## src/rtl/ps2_rx_frame.sv

```systemverilog
// PS/2 device-to-host frame receiver: pin synchronizers, 11-bit deserializer, parity/stop/timeout checks.
// Optional make/break prefix decoding is enabled with `define PS2_RX_BREAK_DECODE_EN.
module ps2_rx_frame #(
    parameter int unsigned SYNC_STAGES    = 2,
    parameter int unsigned TIMEOUT_CYCLES = 5000
) (
    input  logic       clk,
    input  logic       reset_n,
    input  logic       ps2_clk,
    input  logic       ps2_data,
    output logic [7:0] data,
    output logic       valid,
    output logic       err
`ifdef PS2_RX_BREAK_DECODE_EN
    ,
    output logic       brk,
    output logic       ext
`endif
);

    localparam int unsigned TW = $clog2(TIMEOUT_CYCLES);
    localparam logic [TW-1:0] TMO_LAST = TW'(TIMEOUT_CYCLES - 1);

    typedef enum logic [1:0] {StIdle, StData, StParity, StStop} state_e;

    logic [SYNC_STAGES-1:0] clk_sync_q, data_sync_q;
    logic                   clk_prev_q;
    logic                   clk_s, data_s, fall;

    state_e          state_q, state_d;
    logic [2:0]      bit_cnt_q, bit_cnt_d;
    logic [7:0]      shift_q, shift_d;
    logic            parity_q, parity_d;
    logic [TW-1:0]   tmo_q, tmo_d;
    logic [7:0]      data_q, data_d;
    logic            valid_q, valid_d;
    logic            err_q, err_d;
    logic            good_frame, bad_frame, timeout;

`ifdef PS2_RX_BREAK_DECODE_EN
    logic pend_brk_q, pend_brk_d, pend_ext_q, pend_ext_d;
    logic brk_q, brk_d, ext_q, ext_d;
    logic is_prefix;
`endif

    // Idle bus is high, so synchronizers reset to 1 to avoid a false fall on release.
    always_ff @(posedge clk or negedge reset_n) begin
        if (!reset_n) begin
            clk_sync_q  <= '1;
            data_sync_q <= '1;
            clk_prev_q  <= 1'b1;
        end else begin
            clk_sync_q  <= {clk_sync_q[SYNC_STAGES-2:0], ps2_clk};
            data_sync_q <= {data_sync_q[SYNC_STAGES-2:0], ps2_data};
            clk_prev_q  <= clk_s;
        end
    end

    assign clk_s  = clk_sync_q[SYNC_STAGES-1];
    assign data_s = data_sync_q[SYNC_STAGES-1];
    assign fall   = clk_prev_q & ~clk_s;

    always_comb begin
        state_d    = state_q;
        bit_cnt_d  = bit_cnt_q;
        shift_d    = shift_q;
        parity_d   = parity_q;
        tmo_d      = tmo_q;
        good_frame = 1'b0;
        bad_frame  = 1'b0;
        timeout    = 1'b0;

        unique case (state_q)
            StIdle: begin
                if (fall && !data_s) begin
                    state_d   = StData;
                    bit_cnt_d = 3'd0;
                end
            end
            StData: begin
                if (fall) begin
                    shift_d = {data_s, shift_q[7:1]};
                    if (bit_cnt_q == 3'd7) begin
                        state_d   = StParity;
                        bit_cnt_d = 3'd0;
                    end else begin
                        bit_cnt_d = bit_cnt_q + 3'd1;
                    end
                end
            end
            StParity: begin
                if (fall) begin
                    parity_d = data_s;
                    state_d  = StStop;
                end
            end
            StStop: begin
                if (fall) begin
                    state_d = StIdle;
                    if (data_s && (^{shift_q, parity_q})) good_frame = 1'b1;
                    else                                   bad_frame  = 1'b1;
                end
            end
            default: state_d = StIdle;
        endcase

        // A fall in the terminal cycle takes priority over the timeout.
        if (state_q == StIdle || fall) begin
            tmo_d = '0;
        end else if (tmo_q == TMO_LAST) begin
            timeout = 1'b1;
            state_d = StIdle;
        end else begin
            tmo_d = tmo_q + 1'b1;
        end
    end

    always_comb begin
        err_d   = bad_frame | timeout;
        valid_d = 1'b0;
        data_d  = data_q;
`ifdef PS2_RX_BREAK_DECODE_EN
        pend_brk_d = pend_brk_q;
        pend_ext_d = pend_ext_q;
        brk_d      = brk_q;
        ext_d      = ext_q;
        is_prefix  = (shift_q == 8'hF0) || (shift_q == 8'hE0);
        if (good_frame) begin
            if (shift_q == 8'hF0) begin
                pend_brk_d = 1'b1;
            end else if (shift_q == 8'hE0) begin
                pend_ext_d = 1'b1;
            end
            if (!is_prefix) begin
                valid_d    = 1'b1;
                data_d     = shift_q;
                brk_d      = pend_brk_q;
                ext_d      = pend_ext_q;
                pend_brk_d = 1'b0;
                pend_ext_d = 1'b0;
            end
        end
        if (err_d) begin
            pend_brk_d = 1'b0;
            pend_ext_d = 1'b0;
        end
`else
        if (good_frame) begin
            valid_d = 1'b1;
            data_d  = shift_q;
        end
`endif
    end

    always_ff @(posedge clk or negedge reset_n) begin
        if (!reset_n) begin
            state_q   <= StIdle;
            bit_cnt_q <= 3'd0;
            shift_q   <= 8'h00;
            parity_q  <= 1'b0;
            tmo_q     <= '0;
            data_q    <= 8'h00;
            valid_q   <= 1'b0;
            err_q     <= 1'b0;
        end else begin
            state_q   <= state_d;
            bit_cnt_q <= bit_cnt_d;
            shift_q   <= shift_d;
            parity_q  <= parity_d;
            tmo_q     <= tmo_d;
            data_q    <= data_d;
            valid_q   <= valid_d;
            err_q     <= err_d;
        end
    end

`ifdef PS2_RX_BREAK_DECODE_EN
    always_ff @(posedge clk or negedge reset_n) begin
        if (!reset_n) begin
            pend_brk_q <= 1'b0;
            pend_ext_q <= 1'b0;
            brk_q      <= 1'b0;
            ext_q      <= 1'b0;
        end else begin
            pend_brk_q <= pend_brk_d;
            pend_ext_q <= pend_ext_d;
            brk_q      <= brk_d;
            ext_q      <= ext_d;
        end
    end

    assign brk = brk_q;
    assign ext = ext_q;
`endif

    assign data  = data_q;
    assign valid = valid_q;
    assign err   = err_q;

endmodule

```

## config.mk

```make
export PLATFORM = ihp-sg13g2
export DESIGN_NAME = ps2_rx_frame
export DESIGN_NICKNAME = d
export VERILOG_FILES = /design/src/rtl/ps2_rx_frame.sv
export SDC_FILE = /design/constraint.sdc
export NUM_CORES = 1
export LEC_CHECK = 0
export ABC_AREA = 1
export BUFFER_PORTS_ARGS = -buffer_cell sg13g2_buf_1
export CORE_MARGIN = 18
export CORE_UTILIZATION = 55
export DETAILED_ROUTE_END_ITERATION = 10
export GPL_TIMING_DRIVEN = 0
export MAX_ROUTING_LAYER = Metal4
export PLACE_DENSITY = 0.86
export SLEW_MARGIN = 10
export SYNTH_ARGS = -nofsm -noshare
export SYNTH_HDL_FRONTEND = slang
export SYNTH_SLANG_ARGS = --single-unit
```

## constraint.sdc

```tcl
create_clock -name clk -period 1.4 [get_ports clk]
set_input_delay 0.07 -clock clk [delete_from_list [all_inputs] [get_ports clk]]
set_output_delay 0.07 -clock clk [all_outputs]
set_load 0.05 [all_outputs]
```

==> key figures, run 1 <==
Placed design
  • Pre-CTS setup slack: 134.5 ps
  • Final GP Congestion: approximately 0.56
  • Post-DP HPWL: around 3600 µm
  • IO Port Bufs: 13

Global routing
  • First-pass GRT wire length: about 8000 µm
  • Antenna violations before repair: 0
  • GRT overflow: 0
  • All-Layer GR Usage: 0.07735
  • Largest net degree at the start of global routing: 9
  • Vias in the first global route: around 1,400

Critical path
  • Flop2flop setup slack: 170 ps
  • Arrival time of the worst setup path: 1340 ps
  • CP required: between 1500 and 2000 ps
  • Crit start category: register
  • Worst r2r path cells: 12
  • FF-to-FF End: data[1]
  • CP endpoint kind: register
  • Crit-path max FO: 8
  • Critical path class: reg -> reg
  • R2R Path Start: shift_q[7]

STA
  • Hold Vio Cnt, Final: 0
  • Max_slew headroom: 0.9045
  • TNS Setup: 0 ps
  • Period minus WS final: 1233 ps
  • RSZ-0062 raised after global routing: false
  • Clock Skews: around 4.3 ps
  • Fmax achieved: approximately 0.8 GHz
  • Final setup viols: 0
  • Slew at the pin closest to its max-slew limit: 239.6 ps
  • Period utilisation layout: 0.8809
  • Fin worst setup slack: ~170 ps
  • Slew Limit Fails: 0
  • Max-fanout violation count: 0

Clocking
  • CTS root buf: buf_4
  • CTS Sinks: 42
  • CTS Buffer Depth: 2
  • Clock Pin Slew Worst Setup and Hold Paths: 50 ps
  • Worst-Skew Late Latency: about 220 ps
  • # H-tree levels: 3
  • Num CTS Buffers: 9
  • TritonCTS clock tree: done
  • Post-CTS setup buffers: 0

Floorplan
  • I/O pin cnt: 14
  • Initial core utilization: 0.5752
  • Num tapcells: 0
  • CORE AREA: about 0.0059 mm²
  • Cell row count: 20
  • Die area: 0.01314 mm²
  • Chip Width: around 110 µm
  • Die H: around 110 µm

Cells and area
  • Antenna Cells: 0
  • Final Net Count: 249
  • FILL cells: between 200 and 300
  • Util after Layout: 0.6405
  • Share of cells above drive strength 1: 0.08032
  • Area growth, synth to finish: 11.36%

Pwr
  • Peak supply drop: a little under 4 mV
  • Leak pwr: 152.1 nW
  • PwrDens: approximately 1000 mW/mm²

Detailed routing
  • Vias/cell: ~5.7
  • Routed Antenna Nets: 0
  • Routed Wire Length: between 4000 and 5000 µm
  • Metal3 wire len: slightly above 2000 µm
  • WL Metal2: 2660 µm
  • Starting DRT DRC Count: 58
  • Drt first pass iters: 4
  • Metal4 Wirelength: 35 µm
  • DRC violations left: 0
  • Routed vias: 1,408
  • Per-cell routed wire length: roughly 19 µm

Synthesis
  • Syn Area/Cell: 16.51 µm²
  • Synth Net Count: 210
  • Unique masters post-synth: 25
  • Cells after Synth: about 200
  • Yosys reg bits: 42
  • Netlist Area Pre-Place: about 0.0034 mm²
  • Sequential area share after synthesis: 0.6048
  • YS warnings: 1

Outcome
  • Status: finished, final reports clean

Hold path
  • Hold Path Class: in -> async

Run
  • Maxcap violations: 0
[logic make-up after synthesis]
logic type / Yosys count / synth area share
AOI/OAI and AO/OA: 17 / 0.04586
DFF: 42 / 0.6048
and+or+nand+nor: 114 / 0.2816
buffers and inverters: 29 / 0.05067
xor gates and xnor gates: 4 / 0.01707
[cell usage in the layout, fill, tap and decap left out, drive strengths merged]
cell type	n
dfrbpq	42
buf	39
nand2	36
inv	31
nor2	31
nand3	15
nor3	15
o21ai	8
a21oi	8
nor2b	6
nand2b	5
xnor2	3
nand4	2
dlygate4sd3	2
nor4	1
xor2	1
and3	1
or3	1
and2	1
a22oi	1
[worst max path at each step]
stage	to	startpoint	cells past startpoint	slack [ps]
floorplan	tmo_q[12]	tmo_q[0]	9	380
global placement	tmo_q[7]	reset_n	1	100
detailed placement	data[1]	clk_sync_q[1]	9	130
CTS	data[1]	clk_sync_q[1]	9	130
global route	data[1]	shift_q[7]	12	30
finish	data[1]	shift_q[7]	12	170
[sequential cells by signal, summed over array words and instances (netlist names)]
| name | flops |
|---|---|
| err | 1 |
| data | 8 |
| bit_cnt_q | 3 |
| tmo_q | 13 |
| valid | 1 |
| parity_q | 1 |
| clk_sync_q | 2 |
| data_sync_q | 2 |
| shift_q | 8 |
| clk_prev_q | 1 |
| state_q | 2 |
[metrics by stage]
step / area, µm² / hold WS (ps) / total power, mW / std cells
3_3_place_gp: 3496 / 177.5 / 3.137 / 219
4_1_cts: 3787 / 165.2 / 3.730 / 249
3_5_place_dp: 3591 / 180.4 / 3.219 / 232
6_report: 3788 / 150.7 / 3.711 / 249
5_1_grt: 3788 / 155.2 / 3.912 / 249
2_1_floorplan: 3402 / 120.8 / 2.961 / 206
[cell usage after synthesis, drive strengths merged]
library cell  instances  area [µm²]
dfrbpq               42        2058
nand2                36       268.5
nor2                 31       235.9
inv                  25       141.5
nand3                15       136.1
nor3                 15       143.3
a21oi                 8       72.58
o21ai                 8       72.58
nor2b                 6       61.69
nand2b                5       45.36
buf                   4       30.84
xnor2                 3       43.55
nand4                 2       21.77
a22oi                 1       10.85
and2                  1       9.072
and3                  1       12.70
nor4                  1       10.89
or3                   1       12.70
xor2                  1       14.52
[area by class of cell]
type,instances,area [µm²],area share
clock inverters,6,32.66,0.008621
multi-input cells,135,1172,0.3094
flip-flops and latches,42,2058,0.5431
inverters,25,141.5,0.03736
plain buffers,4,30.84,0.008142
clock buffers,9,130.6,0.03448
repair buffers,28,223.2,0.05891
[report_power, final]
group / internal (mW) / switching (mW)
clock network: 0.249 / 0.260
registers: 2.08 / 0.160
logic: 0.355 / 0.602
total: 2.69 / 1.02
[what timing repair did]
item,CTS,global route
endpoints found under the setup margin,0,1
hold endpoints to repair,2,0
hold buffers,2,0
resized for setup,0,1
[routing by layer]
layer	global-route usage	share of wire	vias up
Metal2	0.1459	0.56	624
Metal1	-	-	775
Metal3	0.08413	0.43	9
Metal4	0	0.0074	0
Metal5	-	0	-
[critical path, cell delays in order (launching register included)]
cell and delay (ps):
dfrbpq_1 220, inv_1 60, nand2_1 60, nand3_1 110, nand2_1 60, nand2b_1 80, nand2_1 40, nand2b_1 70
nand4_1 50, buf_1 80, buf_1 150, nand2_1 80, nand2_1 40
No activity file was read; power rests on OpenSTA's default activity.
==> run 2: changes to the inputs <==
--- a/config.mk
+++ b/config.mk
@@ -10,9 +10,12 @@
 export CORE_MARGIN = 18
 export CORE_UTILIZATION = 55
 export DETAILED_ROUTE_END_ITERATION = 10
+export GPL_ROUTABILITY_DRIVEN = 1
 export GPL_TIMING_DRIVEN = 0
 export MAX_ROUTING_LAYER = Metal4
 export PLACE_DENSITY = 0.86
+export REMOVE_ABC_BUFFERS = 1
+export SKIP_CTS_REPAIR_TIMING = 1
 export SLEW_MARGIN = 10
 export SYNTH_ARGS = -nofsm -noshare
 export SYNTH_HDL_FRONTEND = slang
==> key figures, run 2 (synthesis results as in run 1) <==
Outcome
  • Status: finished, final reports clean

Clocking
  • CTS Sinks: 42 (unchanged)
  • Clock Pin Slew Worst Setup and Hold Paths: 40 ps (about the same)
  • # H-tree levels: 3 (unchanged)
  • Worst-Skew Late Latency: 220 ps (about the same)
  • CTS root buf: buf_4
  • TritonCTS clock tree: done
  • CTS Buffer Depth: 2 (unchanged)
  • Num CTS Buffers: 9 (unchanged)

STA
  • Slew Limit Fails: 0 (unchanged)
  • Hold Vio Cnt, Final: 0 (unchanged)
  • Slew at the pin closest to its max-slew limit: 222.4 ps (-17.20 ps)
  • Max_slew headroom: 0.9113 (+0.006859)
  • Max-fanout violation count: 0 (unchanged)
  • Clock Skews: 7.081 ps (+2.746 ps)
  • Period minus WS final: 1249 ps (+16.00 ps)
  • Fmax achieved: 0.8005 GHz (-1.3%)
  • Period utilisation layout: 0.8924 (+0.01143)
  • TNS Setup: 0 ps (unchanged)
  • RSZ-0062 raised after global routing: false
  • Fin worst setup slack: 150.7 ps (-16.00 ps)
  • Final setup viols: 0 (unchanged)

Critical path
  • CP required: 1500 ps (about the same)
  • Crit path launch: clk_sync_q[1]
  • Crit start category: register
  • Crit-path max FO: 8 (unchanged)
  • R2R Path Start: clk_sync_q[1]
  • CP endpoint kind: register
  • Arrival time of the worst setup path: 1350 ps (about the same)
  • Critical path class: reg -> reg

Detailed routing
  • Routed Wire Length: 4691 µm (-1.4%)
  • DRC violations left: 0 (unchanged)
  • Vias/cell: 5.500 (-2.7%)
  • Starting DRT DRC Count: 78 (+34%)
  • Per-cell routed wire length: 18.92 µm (-1.1%)
  • Routed vias: 1,364 (-3.1%)
  • Routed Antenna Nets: 0 (unchanged)
  • Drt first pass iters: 4 (unchanged)

Cells and area
  • Final Net Count: 248 (-0.40%)
  • Most frequent cells in the layout: 42 x dfrbpq_1, 34 x nand2_1, 30 x inv_1, 29 x buf_1, 28 x nor2_1
  • Reg with most FFs: tmo_q
  • Area growth, synth to finish: 11.04%
  • Util after Layout: 0.6387 (-0.001841)
  • Most common cell after layout, fill and taps aside: dfrbpq_1
  • Antenna Cells: 0 (unchanged)
  • Max reg flops: 13 (unchanged)
  • Share of cells above drive strength 1: 0.07258 (-0.007741)

Floorplan
  • I/O pin cnt: 14 (unchanged)
  • Cell row count: 20 (unchanged)
  • Die H: 114.6 µm (unchanged)
  • CORE AREA: 0.005915 mm² (unchanged)
  • Chip Width: 114.6 µm (unchanged)
  • Initial core utilization: 0.5752 (unchanged)
  • Num tapcells: 0 (unchanged)
  • Die area: 0.01314 mm² (unchanged)

Pwr
  • Leak pwr: 150.2 nW (-1.2%)
  • PwrDens: 980.5 mW/mm² (about the same)
  • Peak supply drop: 9.173 mV (+130%)

Placed design
  • Post-DP HPWL: 3527 µm (-1.8%)
  • Pre-CTS setup slack: 163.4 ps (+28.85 ps)
  • Final GP Congestion: 0.5483 (-2.1%)
  • IO Port Bufs: 13 (unchanged)

Global routing
  • Antenna violations before repair: 0 (unchanged)
  • GRT overflow: 0 (unchanged)
  • Largest net degree at the start of global routing: 9 (unchanged)
  • All-Layer GR Usage: 0.07858 (+0.001226)
  • First-pass GRT wire length: 7862 µm (-0.99%)
  • Vias in the first global route: 1,373 (-4.6%)

Run
  • Maxcap violations: 0 (unchanged)

Hold path
  • Hold Path Class: reg -> reg
  • Min-Delay Startpoint: clk_sync_q[0]
==> run 2: cell types whose count changed in the layout (fill, tap and decap cells not counted), sizes merged <==
cell  delta
buf      -1
==> run 2: metal layers <==
metal	part of all wire	vias up	routed length [µm]	GRT usage
Metal5	0	-	0	-
Metal4	0.025	0	119	0
Metal3	0.40	15	1890	0.07905
Metal2	0.57	576	2681	0.1565
Metal1	-	773	-	-
==> run 2: worst max-delay path: stages, from the launching register on <==
cell and delay, ps:
dfrbpq_1 180, nor2b_2 130, and3_1 160, buf_1 170, nand4_1 200, buf_1 180, nand2_1 60, nand2_1 60
==> run 2: final timing paths <==
path / end / slack [ps] / cells past startpoint
max: data[7] / 150 / 7
min: clk_sync_q[1] / 200 / 0
max reg2reg: data[7] / 150 / 7
min reg2reg: clk_sync_q[1] / 200 / 0
max in group asynchronous: data[2] / 650 / 4
min in group asynchronous: data_sync_q[0] / 260 / 2
==> run 2: layout make-up <==
class | instances | area [µm²]
clock buffers | 9 | 130.6
clock inverters | 6 | 32.66
fillers | 302 | 2137
inverters | 25 | 141.5
multi-input cells | 135 | 1172
flip-flops and latches | 42 | 2058
repair buffers | 31 | 243.1
==> run 2: report_power, final <==
| group | total [mW] | internal, mW | switching (mW) |
|---|---|---|---|
| logic | 0.949 | 0.352 | 0.596 |
| registers | 2.25 | 2.08 | 0.161 |
| clock network | 0.510 | 0.249 | 0.261 |
==> run 2: stage by stage <==
stage / instance area [µm²] / instances / hold slack (ps) / total power [mW]
floorplan: 3371 / 202 / 120.8 / 2.951
global placement: 3466 / 215 / 177.3 / 3.121
detailed placement: 3582 / 231 / 177.2 / 3.211
CTS: 3745 / 246 / -70.28 / 3.725
global route: 3778 / 248 / 199.8 / 3.916
finish: 3778 / 248 / 195.5 / 3.704
==> run 3: changes to the inputs <==
--- a/config.mk
+++ b/config.mk
@@ -13,7 +13,7 @@
 export GPL_ROUTABILITY_DRIVEN = 1
 export GPL_TIMING_DRIVEN = 0
 export MAX_ROUTING_LAYER = Metal4
-export PLACE_DENSITY = 0.86
+export PLACE_DENSITY = 0.77
 export REMOVE_ABC_BUFFERS = 1
 export SKIP_CTS_REPAIR_TIMING = 1
 export SLEW_MARGIN = 10
==> key figures, run 3 (synthesis results as in run 1) <==
Pwr
  • Reg power frac: 0.606 (about the same)
  • Clock network fraction of total power: 0.138 (about the same)
  • PwrDens: 981.9 mW/mm² (+0.13%)
  • Leak pwr: 149.3 nW (-0.60%)
  • Power Internal: 2.685 mW (about the same)
  • Combinational Power Share: 0.256 (about the same)
  • Switch Pwr: 1.017 mW (-0.16%)
  • Sw Share: 0.2746 (-0.0002814)
  • Peak supply drop: 4.693 mV (-49%)

Cells and area
  • FF+latch area: 0.002058 mm² (unchanged)
  • Reg with most FFs: tmo_q
  • Antenna Cells: 0 (unchanged)
  • Util after Layout: 0.6374 (-0.001227)
  • Finished Cell Area: 0.003770 mm² (-0.19%)
  • FILL cells: 307 (+1.7%)
  • Most frequent cells in the layout: 42 x dfrbpq_1, 34 x nand2_1, 30 x inv_1, 28 x nor2_1, 28 x buf_1
  • Max reg flops: 13 (unchanged)
  • Area used by multi-input combinational logic: 0.001172 mm² (unchanged)
  • Area growth, synth to finish: 10.83%
  • Final Net Count: 247 (-0.40%)
  • Most common cell after layout, fill and taps aside: dfrbpq_1
  • Share of cells above drive strength 1: 0.07287 (+0.0002938)

Global routing
  • Antenna violations before repair: 0 (unchanged)
  • Metal3 usage: 0.07962 (+0.0005647)
  • Vias in the first global route: 1,383 (+0.73%)
  • GR Layer Usage Metal4: 0 (unchanged)
  • GRT overflow: 0 (unchanged)
  • First-pass GRT wire length: 7668 µm (-2.5%)
  • Metal2 Use GR: 0.1440 (-0.01252)
  • All-Layer GR Usage: 0.07501 (-0.003567)
  • Largest net degree at the start of global routing: 9 (unchanged)
  • GRT Max-Usage Layer: Metal2

Detailed routing
  • Routed vias: 1,380 (+1.2%)
  • Per-cell routed wire length: 18.62 µm (-1.6%)
  • Drt first pass iters: 4 (unchanged)
  • Starting DRT DRC Count: 54 (-31%)
  • DRC violations left: 0 (unchanged)
  • Vias/cell: 5.587 (+1.6%)
  • Routed Wire Length: 4599 µm (-2.0%)
  • Routed Antenna Nets: 0 (unchanged)

Clocking
  • TritonCTS clock tree: done
  • Clock Pin Slew Worst Setup and Hold Paths: 40 ps (about the same)
  • CTS Buffer Depth: 2 (unchanged)
  • Worst-Skew Late Latency: 230 ps (about the same)
  • CTS root buf: buf_4
  • Num CTS Buffers: 9 (unchanged)
  • # H-tree levels: 3 (unchanged)
  • CTS Sinks: 42 (unchanged)

Placed design
  • IO Port Bufs: 13 (unchanged)
  • Placement Cell Area: 0.003574 mm² (-0.20%)
  • Post-DP HPWL: 3498 µm (-0.83%)
  • Final GP Congestion: 0.5745 (+4.8%)
  • Pre-CTS setup slack: 237.5 ps (+74.08 ps)

Floorplan
  • Cell row count: 20 (unchanged)
  • Num tapcells: 0 (unchanged)
  • I/O pin cnt: 14 (unchanged)
  • Die H: 114.6 µm (unchanged)
  • Die area: 0.01314 mm² (unchanged)
  • Chip Width: 114.6 µm (unchanged)
  • CORE AREA: 0.005915 mm² (unchanged)
  • Initial core utilization: 0.5752 (unchanged)

STA
  • Hold Vio Cnt, Final: 0 (unchanged)
  • TNS Setup: 0 ps (unchanged)
  • Slew Limit Fails: 0 (unchanged)
  • Max_slew headroom: 0.9047 (-0.006569)
  • Fmax achieved: 0.8516 GHz (+6.4%)
  • Max-fanout violation count: 0 (unchanged)
  • Fin worst setup slack: 225.8 ps (+75.05 ps)
  • Slew at the pin closest to its max-slew limit: 238.9 ps (+16.47 ps)
  • Final setup viols: 0 (unchanged)
  • Period utilisation layout: 0.8387 (-0.05361)
  • Period minus WS final: 1174 ps (-75.06 ps)
  • RSZ-0062 raised after global routing: false
  • Clock Skews: 2.113 ps (-4.968 ps)

Critical path
  • Arrival time of the worst setup path: 1290 ps (-60 ps)
  • CP required: 1510 ps (about the same)
  • CP endpoint kind: register
  • Worst Setup EP: err
  • FF-to-FF End: err
  • Flop2flop setup slack: 230 ps (+80 ps)
  • Crit-path max FO: 8 (unchanged)
  • Critical path class: reg -> reg
  • Crit path launch: shift_q[7]
  • R2R Path Start: shift_q[7]
  • Crit start category: register
  • Worst r2r path cells: 12 (+5)

Run
  • Maxcap violations: 0 (unchanged)

Outcome
  • Status: finished, final reports clean

Hold path
  • Hold Path Class: in -> async
-- run 3: changes by cell type in the layout (fill, tap and decap cells not counted) --
cell / change
buf_1: -1
-- run 3: power groups by stage --
stage          Sequential (mW)  Clock, mW  Combinational (mW)
6_report                  2.24      0.511               0.948
5_1_grt                   2.27      0.574                1.06
4_1_cts                   2.25      0.527               0.949
3_5_place_dp              2.27          0               0.947
3_3_place_gp              2.25          0               0.878
2_1_floorplan             2.37          0               0.579
-- run 3: layout make-up --
cell class | instances | area share
multi-input cells | 135 | 0.3109
flip-flops and latches | 42 | 0.5457
inverters | 25 | 0.03754
repair buffers | 30 | 0.06256
clock inverters | 6 | 0.008662
clock buffers | 9 | 0.03465
-- run 3: worst max-delay path: stages (launching register included) --
cell and delay (ps):
dfrbpq_1 220, inv_1 60, nand2_1 50, nand2_1 50, nand2_1 50, nand2_1 50, nand2b_1 50, nand2_1 50
nand2b_1 50, nor2b_2 110, buf_1 150, nand2b_1 100, nand2b_1 50
-- run 3: worst min path at each step --
stage	slack (ps)	startpoint	cells past startpoint	endpoint
2_1_floorplan	120	ps2_clk	1	clk_sync_q[0]
3_3_place_gp	180	ps2_clk	2	clk_sync_q[0]
3_5_place_dp	180	ps2_data	2	data_sync_q[0]
4_1_cts	-60	ps2_data	2	data_sync_q[0]
5_1_grt	140	reset_n	2	tmo_q[1]
6_report	140	reset_n	2	tmo_q[1]
-- run 3: per-layer routing --
layer	vias up	wire length (µm)
Metal2	599	2519
Metal3	10	2045
Metal5	-	0
Metal1	771	-
Metal4	0	34
-- run 3: stage by stage --
stage	power (mW)	instances	hold slack, ps
finish	3.702	247	143.1
global route	3.910	247	143.4
CTS	3.722	245	-61.07
detailed placement	3.213	230	178.6
global placement	3.132	215	177.9
floorplan	2.951	202	120.8
